## src/rtl/mem_port_arbiter_if.sv

```systemverilog
// Requester and memory-side signal bundle for mem_port_arbiter.
// slave = the arbiter's view, master = the surrounding fetch/EU/memory environment.
interface mem_port_arbiter_if;
  logic [15:0] cs;
  logic [15:0] ds;

  logic        fetch_req;
  logic [15:0] fetch_off;
  logic        fetch_gnt;
  logic        fetch_rvalid;
  logic [15:0] fetch_rdata;

  logic        eu_req;
  logic        eu_we;
  logic [15:0] eu_off;
  logic [15:0] eu_wdata;
  logic        eu_gnt;
  logic        eu_rvalid;
  logic [15:0] eu_rdata;

  logic        mem_en;
  logic        mem_we;
  logic [19:0] mem_addr;
  logic [1:0]  mem_selector;
  logic [15:0] mem_wdata;
  logic [15:0] mem_rdata;

  logic        busy;

  modport slave (
    input  cs, ds,
    input  fetch_req, fetch_off,
    input  eu_req, eu_we, eu_off, eu_wdata,
    input  mem_rdata,
    output fetch_gnt, fetch_rvalid, fetch_rdata,
    output eu_gnt, eu_rvalid, eu_rdata,
    output mem_en, mem_we, mem_addr, mem_selector, mem_wdata,
    output busy
  );

  modport master (
    output cs, ds,
    output fetch_req, fetch_off,
    output eu_req, eu_we, eu_off, eu_wdata,
    output mem_rdata,
    input  fetch_gnt, fetch_rvalid, fetch_rdata,
    input  eu_gnt, eu_rvalid, eu_rdata,
    input  mem_en, mem_we, mem_addr, mem_selector, mem_wdata,
    input  busy
  );
endinterface

```

## src/rtl/mem_port_arbiter.sv

```systemverilog
// Shares one memory port between FETCH and EU: EU-priority arbitration with FETCH anti-starvation.
// Grant in the request cycle, mem_en one cycle later, read data MEM_LAT+1 cycles after grant; one access in flight.
module mem_port_arbiter #(
  parameter int MEM_LAT    = 2,
  parameter int STARVE_LIM = 3
) (
  input logic               clk,
  input logic               reset,
  mem_port_arbiter_if.slave bus_io
);

  localparam int SW = $clog2(STARVE_LIM + 1);
  localparam int CW = (MEM_LAT > 2) ? $clog2(MEM_LAT) : 1;

  typedef enum logic [1:0] {S_IDLE, S_ACCESS, S_WAIT, S_RESP} state_e;

  state_e        state_q;
  logic [SW-1:0] starve_q;
  logic [CW-1:0] wait_q;
  logic          mem_en_q;
  logic          mem_we_q;
  logic [19:0]   addr_q;
  logic [1:0]    sel_q;
  logic [15:0]   wdata_q;
  logic [15:0]   fetch_rdata_q;
  logic [15:0]   eu_rdata_q;

  logic          idle_ok_d;
  logic          fetch_win_d;
  logic          fetch_gnt_d;
  logic          eu_gnt_d;
  logic          resp_d;
  logic [19:0]   gnt_addr_d;

  // FETCH only beats a pending EU request once EU has starved it STARVE_LIM times.
  always_comb begin
    idle_ok_d   = (state_q == S_IDLE) && !reset;
    fetch_win_d = bus_io.fetch_req && (!bus_io.eu_req || starve_q == SW'(STARVE_LIM));
    fetch_gnt_d = idle_ok_d && fetch_win_d;
    eu_gnt_d    = idle_ok_d && bus_io.eu_req && !fetch_win_d;
    resp_d      = (state_q == S_RESP) && !reset;
    gnt_addr_d  = fetch_win_d ? ({bus_io.cs, 4'b0} + {4'b0, bus_io.fetch_off})
                              : ({bus_io.ds, 4'b0} + {4'b0, bus_io.eu_off});
  end

  always_ff @(posedge clk) begin
    if (reset) begin
      state_q       <= S_IDLE;
      starve_q      <= '0;
      wait_q        <= '0;
      mem_en_q      <= 1'b0;
      mem_we_q      <= 1'b0;
      addr_q        <= '0;
      sel_q         <= '0;
      wdata_q       <= '0;
      fetch_rdata_q <= '0;
      eu_rdata_q    <= '0;
    end else begin
      mem_en_q <= 1'b0;
      mem_we_q <= 1'b0;
      case (state_q)
        S_IDLE: begin
          if (fetch_gnt_d || eu_gnt_d) begin
            state_q  <= S_ACCESS;
            mem_en_q <= 1'b1;
            mem_we_q <= eu_gnt_d && bus_io.eu_we;
            addr_q   <= gnt_addr_d;
            sel_q    <= eu_gnt_d ? 2'b01 : 2'b00;
            if (eu_gnt_d) begin
              wdata_q <= bus_io.eu_wdata;
            end
            if (eu_gnt_d && bus_io.fetch_req) begin
              starve_q <= (starve_q == SW'(STARVE_LIM)) ? starve_q : starve_q + SW'(1);
            end else begin
              starve_q <= '0;
            end
          end
        end
        S_ACCESS: begin
          if (mem_we_q) begin
            state_q <= S_IDLE;
          end else if (MEM_LAT == 1) begin
            state_q <= S_RESP;
          end else begin
            state_q <= S_WAIT;
            wait_q  <= CW'(MEM_LAT > 1 ? MEM_LAT - 2 : 0);
          end
        end
        S_WAIT: begin
          if (wait_q == '0) begin
            state_q <= S_RESP;
          end else begin
            wait_q <= wait_q - CW'(1);
          end
        end
        S_RESP: begin
          state_q <= S_IDLE;
          if (sel_q == 2'b01) begin
            eu_rdata_q <= bus_io.mem_rdata;
          end else begin
            fetch_rdata_q <= bus_io.mem_rdata;
          end
        end
        default: state_q <= S_IDLE;
      endcase
    end
  end

  // Read data is forwarded straight from memory in the RESP cycle, then held.
  assign bus_io.fetch_gnt    = fetch_gnt_d;
  assign bus_io.eu_gnt       = eu_gnt_d;
  assign bus_io.fetch_rvalid = resp_d && (sel_q == 2'b00);
  assign bus_io.eu_rvalid    = resp_d && (sel_q == 2'b01);
  assign bus_io.fetch_rdata  = bus_io.fetch_rvalid ? bus_io.mem_rdata : fetch_rdata_q;
  assign bus_io.eu_rdata     = bus_io.eu_rvalid ? bus_io.mem_rdata : eu_rdata_q;
  assign bus_io.mem_en       = mem_en_q;
  assign bus_io.mem_we       = mem_we_q;
  assign bus_io.mem_addr     = addr_q;
  assign bus_io.mem_selector = sel_q;
  assign bus_io.mem_wdata    = wdata_q;
  assign bus_io.busy         = (state_q != S_IDLE);

endmodule
```

## src/flat_wrapper.sv

```systemverilog
// flat-port wrapper written by rule: the top's interface ports become plain ports
module mem_port_arbiter_flat 
#(
  parameter int MEM_LAT    = 2,
  parameter int STARVE_LIM = 3
)
  (clk, reset, bus_io_cs, bus_io_ds, bus_io_fetch_req, bus_io_fetch_off, bus_io_eu_req, bus_io_eu_we, bus_io_eu_off, bus_io_eu_wdata, bus_io_mem_rdata, bus_io_fetch_gnt, bus_io_fetch_rvalid, bus_io_fetch_rdata, bus_io_eu_gnt, bus_io_eu_rvalid, bus_io_eu_rdata, bus_io_mem_en, bus_io_mem_we, bus_io_mem_addr, bus_io_mem_selector, bus_io_mem_wdata, bus_io_busy);
  mem_port_arbiter_if bus_io_i ();
  input logic clk;
  input logic reset;
  input wire logic [$bits(bus_io_i.cs)-1:0] bus_io_cs;
  input wire logic [$bits(bus_io_i.ds)-1:0] bus_io_ds;
  input wire logic [$bits(bus_io_i.fetch_req)-1:0] bus_io_fetch_req;
  input wire logic [$bits(bus_io_i.fetch_off)-1:0] bus_io_fetch_off;
  input wire logic [$bits(bus_io_i.eu_req)-1:0] bus_io_eu_req;
  input wire logic [$bits(bus_io_i.eu_we)-1:0] bus_io_eu_we;
  input wire logic [$bits(bus_io_i.eu_off)-1:0] bus_io_eu_off;
  input wire logic [$bits(bus_io_i.eu_wdata)-1:0] bus_io_eu_wdata;
  input wire logic [$bits(bus_io_i.mem_rdata)-1:0] bus_io_mem_rdata;
  output wire logic [$bits(bus_io_i.fetch_gnt)-1:0] bus_io_fetch_gnt;
  output wire logic [$bits(bus_io_i.fetch_rvalid)-1:0] bus_io_fetch_rvalid;
  output wire logic [$bits(bus_io_i.fetch_rdata)-1:0] bus_io_fetch_rdata;
  output wire logic [$bits(bus_io_i.eu_gnt)-1:0] bus_io_eu_gnt;
  output wire logic [$bits(bus_io_i.eu_rvalid)-1:0] bus_io_eu_rvalid;
  output wire logic [$bits(bus_io_i.eu_rdata)-1:0] bus_io_eu_rdata;
  output wire logic [$bits(bus_io_i.mem_en)-1:0] bus_io_mem_en;
  output wire logic [$bits(bus_io_i.mem_we)-1:0] bus_io_mem_we;
  output wire logic [$bits(bus_io_i.mem_addr)-1:0] bus_io_mem_addr;
  output wire logic [$bits(bus_io_i.mem_selector)-1:0] bus_io_mem_selector;
  output wire logic [$bits(bus_io_i.mem_wdata)-1:0] bus_io_mem_wdata;
  output wire logic [$bits(bus_io_i.busy)-1:0] bus_io_busy;
  assign bus_io_i.cs = bus_io_cs;
  assign bus_io_i.ds = bus_io_ds;
  assign bus_io_i.fetch_req = bus_io_fetch_req;
  assign bus_io_i.fetch_off = bus_io_fetch_off;
  assign bus_io_i.eu_req = bus_io_eu_req;
  assign bus_io_i.eu_we = bus_io_eu_we;
  assign bus_io_i.eu_off = bus_io_eu_off;
  assign bus_io_i.eu_wdata = bus_io_eu_wdata;
  assign bus_io_i.mem_rdata = bus_io_mem_rdata;
  assign bus_io_fetch_gnt = bus_io_i.fetch_gnt;
  assign bus_io_fetch_rvalid = bus_io_i.fetch_rvalid;
  assign bus_io_fetch_rdata = bus_io_i.fetch_rdata;
  assign bus_io_eu_gnt = bus_io_i.eu_gnt;
  assign bus_io_eu_rvalid = bus_io_i.eu_rvalid;
  assign bus_io_eu_rdata = bus_io_i.eu_rdata;
  assign bus_io_mem_en = bus_io_i.mem_en;
  assign bus_io_mem_we = bus_io_i.mem_we;
  assign bus_io_mem_addr = bus_io_i.mem_addr;
  assign bus_io_mem_selector = bus_io_i.mem_selector;
  assign bus_io_mem_wdata = bus_io_i.mem_wdata;
  assign bus_io_busy = bus_io_i.busy;
  mem_port_arbiter #(.MEM_LAT(MEM_LAT), .STARVE_LIM(STARVE_LIM)) u_core (.clk(clk), .reset(reset), .bus_io(bus_io_i));
endmodule
```

## config.mk

```make
export PLATFORM = ihp-sg13g2
export DESIGN_NAME = mem_port_arbiter_flat
export DESIGN_NICKNAME = d
export VERILOG_FILES = /design/src/rtl/mem_port_arbiter_if.sv /design/src/rtl/mem_port_arbiter.sv /design/src/flat_wrapper.sv
export SDC_FILE = /design/constraint.sdc
export NUM_CORES = 1
export LEC_CHECK = 0
export ABC_AREA = 1
export BUFFER_PORTS_ARGS = -buffer_cell sg13g2_buf_2
export CAP_MARGIN = 20
export CELL_PAD_IN_SITES_DETAIL_PLACEMENT = 0
export CELL_PAD_IN_SITES_GLOBAL_PLACEMENT = 1
export CORE_ASPECT_RATIO = 2
export CORE_MARGIN = 18
export CORE_UTILIZATION = 30
export DETAILED_ROUTE_END_ITERATION = 10
export PLACE_DENSITY = 0.74
export SLEW_MARGIN = 20
export SYNTH_ARGS = -nofsm -noshare
export SYNTH_HDL_FRONTEND = slang
export SYNTH_SLANG_ARGS = --single-unit
```

## constraint.sdc

```tcl
create_clock -name clk -period 1.4 [get_ports clk]
set_input_delay 0.07 -clock clk [delete_from_list [all_inputs] [get_ports clk]]
set_output_delay 0.07 -clock clk [all_outputs]
set_load 0.02 [all_outputs]
```

# --- After elaboration in Yosys (flattened, before gate mapping) ---
# Index checks and enable logic that the tools add are counted.
totals:
  reg_bits: 77
  in_bits: 101
  elab_cells: 68
op_classes:
  n_reduce_logical: 28
  n_mux: 14
  n_addsub: 4
  eq_ne: 9
  n_bitwise: 3
op_table:
  columns: ["operator", "count"]
  rows:
  - ["$add A20 B16 Y20", 2]
  - ["$mux W16", 2]
  - ["$mux W20", 1]
  - ["$logic_and A1 B1 Y1", 10]
  - ["$mux W2", 5]
  - ["$reduce_and A2 Y1", 5]
  - ["$ne A2 B2 Y1 const B", 4]
  - ["$pmux W2 S4", 1]
  - ["$eq A2 B2 Y1 const B", 3]
  - ["$reduce_and A3 Y1", 2]
  - ["$eq A2 B1 Y1 const B", 2]
  - ["$logic_not A2 Y1", 2]
  - ["$mux W1", 4]
  - ["$reduce_bool A2 Y1", 2]
  - ["$logic_not A1 Y1", 3]
  - ["$not A1 Y1", 3]
  - ["$reduce_or A3 Y1", 1]
  - ["$add A2 B1 Y2 const B", 1]
  - ["$logic_or A1 B1 Y1", 2]
  - ["$pmux W1 S2", 1]
  - ["$reduce_or A2 Y1", 1]
  - ["$sub A1 B1 Y1 const B", 1]

# --- Depth between registers and ports, before layout ---
# Gate-level depths: netlist (run 1).
logic_depth:
  word_depth: 8
  depth_mapped: 21

# --- Least setup slack after synthesis (run 1) ---
# OpenSTA, ideal clock, no wires.
synth_path:
  kind: "input-to-reg"
  start: "in bus_io_ds[0]"
  end: "reg u_core.addr_q[19] (netlist: u_core.bus_io.mem_addr[19])"
  setup_time_ns: 0.118
  setup_slack_ns: -0.113
  arrival_time_ns: 1.395
  path_buffers: 0
  path_stages: 19
  cell_sequence: "nand2_2 -> o21ai_1 -> nand2_2 -> nand2_2 -> nand2_2 -> nand2_2 -> nand3_1 -> nand2_2 -> nand2_2 -> nand2b_2 -> nand3_1 -> nand2b_2 -> nand3_1 -> a21oi_2 -> nand3_1 -> nand2b_2 -> nand3_1 -> nor2b_1 -> nor2b_2"
synth_between:
  elab_chain_cells: 2
synth_rtl:
  columns: ["element", "line_no", "rtl"]
  rows:
  - ["from (decl)", "flat_wrapper.sv:12", "input wire logic [$bits(bus_io_i.ds)-1:0] bus_io_ds;"]
  - ["$add A20 B16 Y20", "mem_port_arbiter.sv:43", ": ({bus_io.ds, 4'b0} + {4'b0, bus_io.eu_off});"]
  - ["$mux W20", "mem_port_arbiter.sv:42", "gnt_addr_d = fetch_win_d ? ({bus_io.cs, 4'b0} + {4'b0, bus_io.fetch_off})"]
  - ["to (signal assigned)", "mem_port_arbiter.sv:67", "addr_q <= gnt_addr_d;"]
  - ["to (decl)", "mem_port_arbiter.sv:22", "logic [19:0] addr_q;"]
# No other way between the ends.
# A chain may end at the register's enable or synchronous reset.

# --- Worst setup path after layout (run 1) ---
layout_path:
  start: "in bus_io_cs[0]"
  end: "reg u_core.addr_q[19] (netlist: u_core.bus_io.mem_addr[19])"
layout_between:
  elab_chain_cells: 2
layout_rtl:
  columns: ["element", "line_no", "rtl"]
  rows:
  - ["from (decl)", "flat_wrapper.sv:11", "input wire logic [$bits(bus_io_i.cs)-1:0] bus_io_cs;"]
  - ["$add A20 B16 Y20", "mem_port_arbiter.sv:42", null]
  - ["$mux W20", "mem_port_arbiter.sv:42", null]
# No other way between the ends.

==> results.md, run 1 <==
- Slew Viols, Final: 0
- Fin Setup TNS: 0 ps
- Max Root-Sink Buffers: 2
- Non-Filler Instances: between 900 and 1000
- Global route overflow: 0
- Antenna diode count: 0
- First DRT Iteration DRCs: 178
- Status: finished with violations
- Ratio of cells with drive above 1 in the final layout: about a quarter
- Max-Cap Viols: 0
- Peak supply drop: approximately 9.5 mV
- Max-fanout violation count: 1
- Die W: approximately 150 µm
- Die area: ~40000 µm²
- Cell taking the most area after synthesis: dfrbpq_1
- Core Region: ~27000 µm²
- Htree depth: 4
- Cells after Synth: 605
- Worst setup path category: input pin to register
- Final GP Congestion: a little under 0.6
- Yosys warnings: 1
- Pwr Density: roughly 530 nW/µm²
- Synthesized area per cell: about 13 µm²
- CP endpoint kind: register
- DR vias: a little under 5000
- Layout Cell Area excl Fill: ~12000 µm²
- # nets final: between 1000 and 1500
- Initial Utilization: approximately 30%
- Drt pass-1 iters: 4
- WL per Instance: 22.9 µm
- Antenna-violating nets left: 0
- Hold Path Class: input pin to register
- Relative slew slack: 90.2%
- CTS buffer count: 17
- Dpl ws: -316 ps
- Tot GR Track Use: under 10%
- R2R cell count: 9
- Req. time, crit path: between 1500 and 2000 ps
- Die Y-Extent: between 200 and 300 µm
- Final hold vios: 0
- FMAX: between 0.7 and 0.8 GHz
- PnR worst setup slack: approximately 14 ps
- Initial antenna violation count: 0
- Violated checks: max-fanout violations
- Setup crit start kind: input pin
- Crit path cell chain: buf_16 > nand2_2 > o21ai_1 > nand2_2 > nand2_2 > nand2_2 > nand2_2 > nand3_1 > nand2_2 > nand2_2 > nand2_2 > nand3_1 > nand2_2 > nand3_1 > nand2_2 > nand2_2 > nor2_2 > nand3_1 > nand3_1 > nand2_1 > nor2b_1 > nor2b_2
- CTS tree: built
- Synth cell types: 30
- Worst hold slack: roughly 6.3 ps
- Register area share after synthesis: ~45%
- Hold Crit Depth: 3
- Syn Std Cell Area: slightly above 8000 µm²
- Area after DPL: around 11000 µm²
- Lkg Pwr: approximately 960 nW
- Crit Path Max Fanout: 3
- Clock sinks: 75
- Max incr delay on CP: ~150 ps
- DR WL Metal4: 58 µm
- Top cell type's share of synthesized area: between 40 and 50%
- Rows: 61
- Clock Tree Root: buf_8
- Final Critical Period: ~1400 ps
- First-pass GRT wire length: 34100 µm
- Vias in the first global route: roughly 5100
- Endpoints failing setup: 0
- Tightest Pin Transition: 247 ps
- Data arrival, critical path: 1570 ps
- Half-perimeter wire length after detailed placement: approximately 19000 µm
- Top Ports: around 180
- Worst-skew pair later-pin latency: roughly 290 ps
- Port bufs: approximately 180
- Crit share post-route: slightly below 100%
- Worst path depth: 22
- Slowest cell on crit path: nand3_1
- RSZ-0062 raised after global routing: yes
- Dominant cells by area after synthesis: dfrbpq_1, o21ai_1, nand2_1
- Tap cells: 0
- Crit path max-delay family: simple AND/OR/NAND/NOR gates
- Total wire length: between 20000 and 25000 µm
- WL Metal3: ~10000 µm
- Worst path bufs/invs: 1
- Metal2 Routed Length: 12600 µm
- Skew final: about 4.7 ps
- Most frequent CP cell: nand2_2
- Syn-to-layout area delta: 50.0%
- Primary FF master, synth: dfrbpq_1
- Synthesized flop and latch total: 75
- Inst Count DP: just over 900
- Vias per std cell: about 5.0
- DRC Markers: 0
- Largest net degree at the start of global routing: 17
- Worst-path clk slew: 30 ps
-- Yosys cell counts (2+ instances only) --
| library cell | instances |
|---|---|
| a21o_1 | 4 |
| a21oi_1 | 53 |
| a22oi_1 | 2 |
| and2_1 | 2 |
| buf_1 | 26 |
| buf_4 | 4 |
| dfrbpq_1 | 75 |
| inv_1 | 70 |
| inv_4 | 2 |
| nand2_1 | 85 |
| nand2_2 | 18 |
| nand2b_2 | 3 |
| nand3_1 | 63 |
| nand4_1 | 2 |
| nor2_1 | 31 |
| nor2b_1 | 14 |
| nor3_1 | 2 |
| o21ai_1 | 119 |
| or2_1 | 5 |
| or2_2 | 2 |
| xnor2_1 | 6 |
| xor2_1 | 9 |
-- per-stage QoR --
step                      util (%)  power [mW]
after floorplan                  -        3.56
after global routing          45.7        6.71
after global placement        40.5        3.94
final                         45.7        6.47
after detailed placement      40.5        3.95
after CTS                     44.9        6.49
-- registers in the layout, indices dropped and copies added (netlist names) --
signal	count
u_core.bus_io.mem_en	1
u_core.starve_q	2
u_core.bus_io.mem_addr	20
u_core.state_q	2
u_core.fetch_rdata_q	16
u_core.bus_io.mem_wdata	16
u_core.eu_rdata_q	16
u_core.bus_io.mem_we	1
u_core.bus_io.mem_selector	1
-- power breakdown --
part	internal (mW)	switching [mW]
sequential	3.06	0.0438
combinational	0.387	0.499
clock	1.72	0.755
total	5.17	1.30
-- metal layers --
metal	up-vias	global-route usage [%]	part of all wire [%]
Metal5	-	0	0
Metal4	0	0	0.26
Metal3	22	11.8	44
Metal2	2192	19.2	56
Metal1	2745	-	-
-- area by class of cell --
type | count | area (µm²)
clock inverter | 5 | 27.2
tie | 76 | 552
sequential | 75 | 3680
inverter | 72 | 417
multi-input combinational | 426 | 3890
clock buffer | 17 | 749
fill | 1755 | 14500
timing repair buffer | 317 | 2940
-- worst paths after layout --
| check | to | startpoint | slack (ps) |
|---|---|---|---|
| max | u_core.bus_io.mem_addr[19] | bus_io_cs[0] | 10 |
| min | u_core.bus_io.mem_addr[0] | bus_io_eu_off[0] | 6 |
| max reg2reg | u_core.bus_io.mem_addr[19] | u_core.state_q[0] | 140 |
| min reg2reg | u_core.bus_io.mem_wdata[4] | u_core.bus_io.mem_wdata[4] | 290 |
-- logic make-up (layout without fill, tap and decap cells) --
family                 after synthesis  in the layout  synth area share, %
AO/OA/AOI/OAI                      180            180                 20.4
buffers and inverters              102            411                 7.95
flip-flops                          75             75                 45.0
AND/OR/NAND/NOR                    231            231                 23.9
other                                2             76                0.178
XOR/XNOR                            15             15                 2.67
-- what timing repair did --
| item | 4_1_cts | 5_1_grt |
|---|---|---|
| hold endpoints to repair | 25 | 0 |
| setup buffers | 0 | 12 |
| hold buffers | 23 | 0 |
| pin swaps | 0 | 12 |
| setup endpoints to repair | 25 | 56 |
| resized for setup | 12 | 30 |
-- placed cells by master (no fill, tap or decap), drive strengths merged --
cell         netlist  layout
nand2b             4       4
a221oi             1       1
or2                7       7
nor2b             15      15
dfrbpq            75      75
nand4              2       2
buf               30     311
tiehi              1      75
a22oi              2       2
xor2               9       9
a21o               4       4
tielo              1       1
and2               2       2
a21oi             54      54
xnor2              6       6
nand2            103     103
nor3               2       2
nand3             63      63
dlygate4sd3        0      23
nor4               1       1
o21ai            119     119
nor2              32      32
inv               72      77
-- worst register-to-register path, stage by stage, from the launching register on --
cell	delay (ps)
dfrbpq_2	190
nor2_1	90
inv_1	70
nor2_1	90
nand2_1	90
nor2_1	110
nor2_2	100
buf_1	170
a21oi_1	130
nor2b_2	120
No activity file was read; power rests on OpenSTA's default activity.
==> run 2, diff against run 1 <==
- REMOVE_ABC_BUFFERS: unset -> 1
- SETUP_SLACK_MARGIN: unset -> 0.02
==> run 2 against run 1 <==
  * The flow still finishes with violations (max-fanout violations)
  * Largest cell class unchanged
  * Critical path depth is the same
  * Sequential power is essentially flat
  * Power grew 0.44%
  * Highest routed layer unchanged
  * Worst setup slack lost 13 ps
  * Sequential share of layout area shrank 0.84 points
==> results.md, run 2 (same netlist as run 1, synthesis figures left out) <==
- CTS tree: built (unchanged)
- Tap cells: 0 (unchanged)
- Max Root-Sink Buffers: 2 (unchanged)
- First-pass GRT wire length: 32600 µm (was 34100 µm)
- DR vias: 5015 (was 4959)
- Vias per std cell: 4.98 (was 5.02)
- Final Critical Period: 1400 ps (was 1390 ps)
- Rows: 61 (unchanged)
- Peak supply drop: 9.50 mV (was 9.53 mV)
- Commonest cells after routing, fill and taps aside: buf_2, o21ai_1, buf_1 (unchanged)
- Lkg Pwr: 953 nW (was 962 nW)
- Max-Cap Viols: 0 (unchanged)
- Pwr Density: 515 nW/µm² (was 528 nW/µm²)
- Global route overflow: 0 (unchanged)
- Endpoints failing setup: 0 (unchanged)
- Initial Utilization: 30.5% (unchanged)
- RSZ-0062 raised after global routing: yes (unchanged)
- Worst-path clk slew: 30 ps (about the same)
- Antenna diode count: 0 (unchanged)
- Commonest non-fill, non-tap cell in the layout: buf_2 (unchanged)
- Worst setup path category: input pin to register (unchanged)
- Setup crit start kind: input pin (unchanged)
- Data arrival, critical path: 1580 ps (was 1570 ps)
- Syn-to-layout area delta: 54.3% (was 50.0%)
- Vias in the first global route: 5095 (was 5115)
- FMAX: 0.715 GHz (was 0.722 GHz)
- Non-Filler Instances: 1007 (was 988)
- Initial antenna violation count: 0 (unchanged)
- WL per Instance: 21.3 µm (was 22.9 µm)
- Dpl ws: -355 ps (was -316 ps)
- Clock Tree Root: buf_8 (unchanged)
- Worst-skew pair later-pin latency: 290 ps (about the same)
- Total wire length: 21500 µm (was 22600 µm)
- DRC Markers: 0 (unchanged)
- Core Region: 26800 µm² (unchanged)
- First DRT Iteration DRCs: 147 (was 178)
- Die area: 41100 µm² (unchanged)
- Crit Path Max Fanout: 3 (unchanged)
- Total chip power: 6.49 mW (was 6.47 mW)
- Htree depth: 4 (unchanged)
- Die W: 153 µm (unchanged)
- Status: finished with violations (unchanged)
- DR WL Metal4: 371 µm (was 58 µm)
- Final GP Congestion: 0.556 (was 0.587)
- Slew Viols, Final: 0 (unchanged)
- WL Metal3: 9500 µm (was 9990 µm)
- Req. time, crit path: 1580 ps (about the same)
- Half-perimeter wire length after detailed placement: 17000 µm (was 18500 µm)
- CTS buffer count: 17 (unchanged)
- Crit share post-route: 99.9% (was 99.0%)
- Hold Path Class: input pin to register (unchanged)
- Antenna-violating nets left: 0 (unchanged)
- Largest net degree at the start of global routing: 17 (unchanged)
- PnR worst setup slack: 1.22 ps (was 14.1 ps)
- Ratio of cells with drive above 1 in the final layout: 26.0% (was 26.2%)
- Tightest Pin Transition: 210 ps (was 247 ps)
- CP endpoint kind: register (unchanged)
- Inst Count DP: 929 (was 931)
- Top Ports: 178 (unchanged)
- # nets final: 1105 (was 1086)
- Metal2 Routed Length: 11600 µm (was 12600 µm)
- Clock sinks: 75 (unchanged)
- Max FFs per register: 20 (unchanged)
- Final hold vios: 0 (unchanged)
- Die Y-Extent: 269 µm (unchanged)
- Port bufs: 176 (unchanged)
- Fin Setup TNS: 0 ps (unchanged)
- Skew final: 3.35 ps (was 4.69 ps)
- Tot GR Track Use: 7.05% (was 7.53%)
- Max-fanout violation count: 1 (unchanged)
- Relative slew slack: 91.6% (was 90.2%)
- Violated checks: max-fanout violations (unchanged)
- Drt pass-1 iters: 6 (was 4)
[run 2: per-layer routing]
| metal | global-route usage, % | share of wire [%] |
|---|---|---|
| Metal5 | 0 | 0 |
| Metal4 | 0 | 1.7 |
| Metal2 | 17.8 | 54 |
| Metal3 | 11.2 | 44 |
[run 2: power by group]
part | switching [mW] | internal (mW)
registers | 0.0429 | 3.06
logic | 0.496 | 0.424
clock network | 0.751 | 1.72
total | 1.29 | 5.20
[run 2: final cells by class]
class / count / area [µm²]
Inverter: 72 / 414
Fill cell: 1710 / 14200
Multi-Input combinational cell: 426 / 3870
Clock inverter: 5 / 27.2
Clock buffer: 17 / 749
Timing Repair Buffer: 336 / 3310
Tie cell: 76 / 552
Sequential cell: 75 / 3680
[run 2: per-stage QoR]
stage / cell area [µm²] / util, % / hold WS, ps
global placement: 10900 / 40.6 / 224
floorplan: 8460 / - / 123
detailed placement: 10900 / 40.6 / 233
finish: 12600 / 47.0 / 20.4
global route: 12600 / 47.0 / 8.86
CTS: 12400 / 46.3 / 0.0537
[run 2: path summary, 6_finish.rpt]
check                                         start                          to  slack (ps)  cells after the start
worst max-delay path                   bus_io_cs[0]  u_core.bus_io.mem_addr[19]           1                     22
worst min-delay path            bus_io_mem_rdata[5]     u_core.fetch_rdata_q[5]          20                      3
worst max register to register    u_core.state_q[1]   u_core.bus_io.mem_addr[0]         150                     11
worst min register to register    u_core.state_q[0]           u_core.state_q[0]         270                      1
[run 2: critical path, cell delays in order]
cell and delay [ps]:
buf_16 50, nand2_2 50, o21ai_1 160, nand2_2 80, nand2_2 40, nand2_2 50, nand2_2 40, nand3_1 80
nand2_2 50, nand2_2 50, nand2_2 40, nand3_1 130, nand2_2 60, nand3_1 140, nand2_2 70, nand2_2 60
nor2_2 70, nand3_1 80, nand3_1 50, nand2_1 70, nor2b_2 60, nor2b_2 30
[run 2: timing repair]
| item | in CTS | in global routing |
|---|---|---|
| hold buffers | 28 | 0 |
| endpoints found under the hold margin | 31 | 0 |
| setup buffers | 22 | 11 |
| gates resized for setup | 22 | 27 |
| setup endpoints to repair | 36 | 55 |
| pin swaps | 1 | 21 |
==> run 3, diff against run 2 <==
--- a/config.mk
+++ b/config.mk
@@ -6,5 +6,5 @@
 export NUM_CORES = 1
 export LEC_CHECK = 0
-export ABC_AREA = 1
+export ABC_AREA = 0
 export BUFFER_PORTS_ARGS = -buffer_cell sg13g2_buf_2
 export CAP_MARGIN = 20
@@ -15,5 +15,5 @@
 export CORE_UTILIZATION = 30
 export DETAILED_ROUTE_END_ITERATION = 10
-export PLACE_DENSITY = 0.74
+export PLACE_DENSITY = 0.72
 export REMOVE_ABC_BUFFERS = 1
 export SETUP_SLACK_MARGIN = 0.02
==> constraint.sdc (replaced) <==
create_clock -name clk -period 1.4 [get_ports clk]
set_input_delay 0.42 -clock clk [delete_from_list [all_inputs] [get_ports clk]]
set_output_delay 0.42 -clock clk [all_outputs]
set_load 0.02 [all_outputs]
==> run 3 against run 2 <==
  * The run ends with max-fanout violations, negative setup slack unresolved
  * Count of clock-buffer cells in the layout stayed put
  * Clock power hardly changed
  * Maximum frequency is 25% lower
  * Global-route usage is 0.091 points higher
  * Combinational power is 32% higher
  * Power is 4.7% higher
  * Final cell count is 3.8% higher
  * Non-clock buffer count is 47 higher
  * First-iteration DRC count is 16% higher
  * Synthesized cell count is 0.66% higher
  * Worst setup slack worse by 460 ps
  * Critical path depth is 8 lower
  * Largest cell class unchanged
  * Largest power group unchanged
  * Highest routed layer unchanged
==> results.md, run 3 <==
- Worst-skew pair later-pin latency: 290 ps (about the same)
- Non-Filler Instances: 1045 (was 1007)
- RSZ-0062 raised after global routing: yes (unchanged)
- Register area share after synthesis: 41.4% (was 45.0%)
- Yosys warnings: 1 (unchanged)
- Tightest Pin Transition: 275 ps (was 210 ps)
- Slew Viols, Final: 0 (unchanged)
- Die Y-Extent: 279 µm (was 269 µm)
- First DRT Iteration DRCs: 170 (was 147)
- Req. time, crit path: 1550 ps (was 1580 ps)
- Initial Utilization: 30.4% (was 30.5%)
- Port bufs: 176 (unchanged)
- Core Region: 29300 µm² (was 26800 µm²)
- CTS buffer count: 17 (unchanged)
- DRC Markers: 0 (unchanged)
- First-pass GRT wire length: 35600 µm (was 32600 µm)
- Final Critical Period: 1860 ps (was 1400 ps)
- Worst setup path start: bus_io_ds[0] (was bus_io_cs[0])
- Htree depth: 4 (unchanged)
- Max-fanout violation count: 1 (unchanged)
- Ratio of cells with drive above 1 in the final layout: 27.2% (was 26.0%)
- Final GP Congestion: 0.581 (was 0.556)
- Final hold vios: 0 (unchanged)
- Largest net degree at the start of global routing: 17 (unchanged)
- CP endpoint kind: register (unchanged)
- Initial antenna violation count: 0 (unchanged)
- Peak supply drop: 17.9 mV (was 9.50 mV)
- Clock sinks: 75 (unchanged)
- Vias per std cell: 5.07 (was 4.98)
- Commonest cells post-synth: dfrbpq_1, nand2_1, inv_1 (was o21ai_1, nand2_1, dfrbpq_1)
- Worst-path clk slew: 30 ps (about the same)
- WL per Instance: 22.7 µm (was 21.3 µm)
- PnR worst setup slack: -458 ps (was 1.22 ps)
- Data arrival, critical path: 2010 ps (was 1580 ps)
- Tap cells: 0 (unchanged)
- Dominant cells by area after synthesis: dfrbpq_1, mux2_1, nand2_1 (was dfrbpq_1, o21ai_1, nand2_1)
- Syn-to-layout area delta: 61.2% (was 54.3%)
- Syn Std Cell Area: 8880 µm² (was 8170 µm²)
- Die W: 158 µm (was 153 µm)
- Area occupied by multi-input gates: 4750 µm² (was 3870 µm²)
- Top Ports: 178 (unchanged)
- Inst Count DP: 977 (was 929)
- Top cell type's share of synthesized area: 41.4% (was 45.0%)
- Commonest cells after routing, fill and taps aside: buf_2, buf_1, tiehi (was buf_2, o21ai_1, buf_1)
- Drt pass-1 iters: 5 (was 6)
- Tot GR Track Use: 7.14% (was 7.05%)
- Relative slew slack: 89.0% (was 91.6%)
- Cells after Synth: 609 (was 605)
- Commonest non-fill, non-tap cell in the layout: buf_2 (unchanged)
- Worst R2R Start: u_core.state_q[1] (unchanged)
- Primary FF master, synth: dfrbpq_1 (unchanged)
- Max Root-Sink Buffers: 2 (unchanged)
- HP Start: bus_io_eu_we (was bus_io_mem_rdata[5])
- Synthesized area per cell: 14.6 µm² (was 13.5 µm²)
- Status: finished with violations (unchanged)
- Endpoints failing setup: 46 (was 0)
- CTS tree: built (unchanged)
- Crit share post-route: 133% (was 99.9%)
- Max FFs per register: 20 (unchanged)
- Antenna-violating nets left: 0 (unchanged)
- Die area: 44000 µm² (was 41100 µm²)
- Synthesized flop and latch total: 75 (unchanged)
- Pwr Density: 475 nW/µm² (was 515 nW/µm²)
- FMAX: 0.538 GHz (was 0.715 GHz)
- Global route overflow: 0 (unchanged)
- Rows: 64 (was 61)
- FF+latch area: 3680 µm² (about the same)
- Cell taking the most area after synthesis: dfrbpq_1 (unchanged)
- Count leader, synth: dfrbpq_1 (was o21ai_1)
- Setup crit start kind: input pin (unchanged)
- Synth cell types: 32 (was 30)
- Max-Cap Viols: 0 (unchanged)
- Skew final: 8.34 ps (was 3.35 ps)
- Util after Layout: 48.9% (was 47.0%)
- Hold Path Class: input pin to register (unchanged)
- Violated checks: max-fanout violations, negative setup slack (was max-fanout violations)
- Clock Tree Root: buf_8 (unchanged)
- Half-perimeter wire length after detailed placement: 18800 µm (was 17000 µm)
- DR vias: 5297 (was 5015)
- Worst setup path category: input pin to register (unchanged)
- Vias in the first global route: 5667 (was 5095)
- Antenna diode count: 0 (unchanged)
- Total wire length: 23700 µm (was 21500 µm)
- Hold-fix buffers at CTS: 0 (was 28)
- Crit Path Max Fanout: 6 (was 3)
- Lkg Pwr: 1050 nW (was 953 nW)
- FILL cells: 1728 (was 1710)
- # nets final: 1143 (was 1105)
- Dpl ws: -836 ps (was -355 ps)
## run 3: cell count changes after synthesis, moves of 17 or more
cell	delta
o21ai_1	-77
nand3_1	-48
a22oi_1	+40
mux2_1	+39
xnor2_1	+28
nor3_1	+23
nand2_2	-18
a21oi_1	-17
inv_1	-17
## run 3: path summary, 6_finish.rpt
check	end	slack, ps	depth (start not counted)
worst max register to register	u_core.bus_io.mem_wdata[5]	150	12
worst min register to register	u_core.bus_io.mem_wdata[8]	280	2
worst min-delay path	u_core.bus_io.mem_we	280	2
worst max-delay path	u_core.bus_io.mem_addr[18]	-460	14
## run 3: area by class of cell
class                   instances  area share (%)
clock inverters                 5           0.190
repair buffers                383            29.8
clock buffers                  17            5.23
inverters                      53            2.07
multi-input cells             436            33.2
flip-flops and latches         75            25.7
tie cells                      76            3.85
## run 3: critical path, cell delays in order
cell,delay [ps]
buf_16,50
nand3_1,100
a221oi_1,210
a221oi_1,130
buf_2,120
o21ai_1,120
buf_2,120
nor3_2,30
or4_1,180
a22oi_1,110
a22oi_1,90
buf_2,120
and3_1,90
nor4_2,110
## run 3: kinds of logic (layout without fill, tap and decap cells)
group           count (synthesis)  after routing  synth area share [%]
compound gates                135            135                  15.4
xor+xnor                       47             47                  7.68
buf+inv                        96            458                  6.95
flops                          75             75                  41.4
mux                            39             39                  7.97
other cells                     2             76                 0.163
simple gates                  215            215                  20.4
## run 3: per-layer routing
metal / vias to the layer above / wire length [µm] / GRT usage (%)
Metal5: - / 0 / 0
Metal4: 0 / 378 / 0.0910
Metal3: 58 / 12300 / 13.2
Metal2: 2311 / 11100 / 15.4
Metal1: 2928 / - / -
## run 3: report_power, final
group	total [mW]	internal (mW)	switching, mW
Combinational	1.21	0.583	0.630
Clock	2.44	1.72	0.720
Sequential	3.15	3.09	0.0536
Total	6.80	5.40	1.40
## run 3: metrics by stage
step | hold slack (ps) | TNS [ps] | total power [mW] | instance area [µm²]
6_report | 285 | -10690 | 6.80 | 14300
5_1_grt | 276 | -13920 | 7.09 | 14300
4_1_cts | 270 | -13450 | 6.82 | 13900
3_5_place_dp | 285 | -16590 | 4.25 | 12100
3_3_place_gp | 281 | -14890 | 4.23 | 12100
2_1_floorplan | 260 | -94530 | 3.70 | 9090
## run 3: timing repair
action / CTS / global route
setup endpoints to repair: 48 / 80
pin swaps: 50 / 41
resized for setup: 79 / 37
setup buffers: 38 / 27
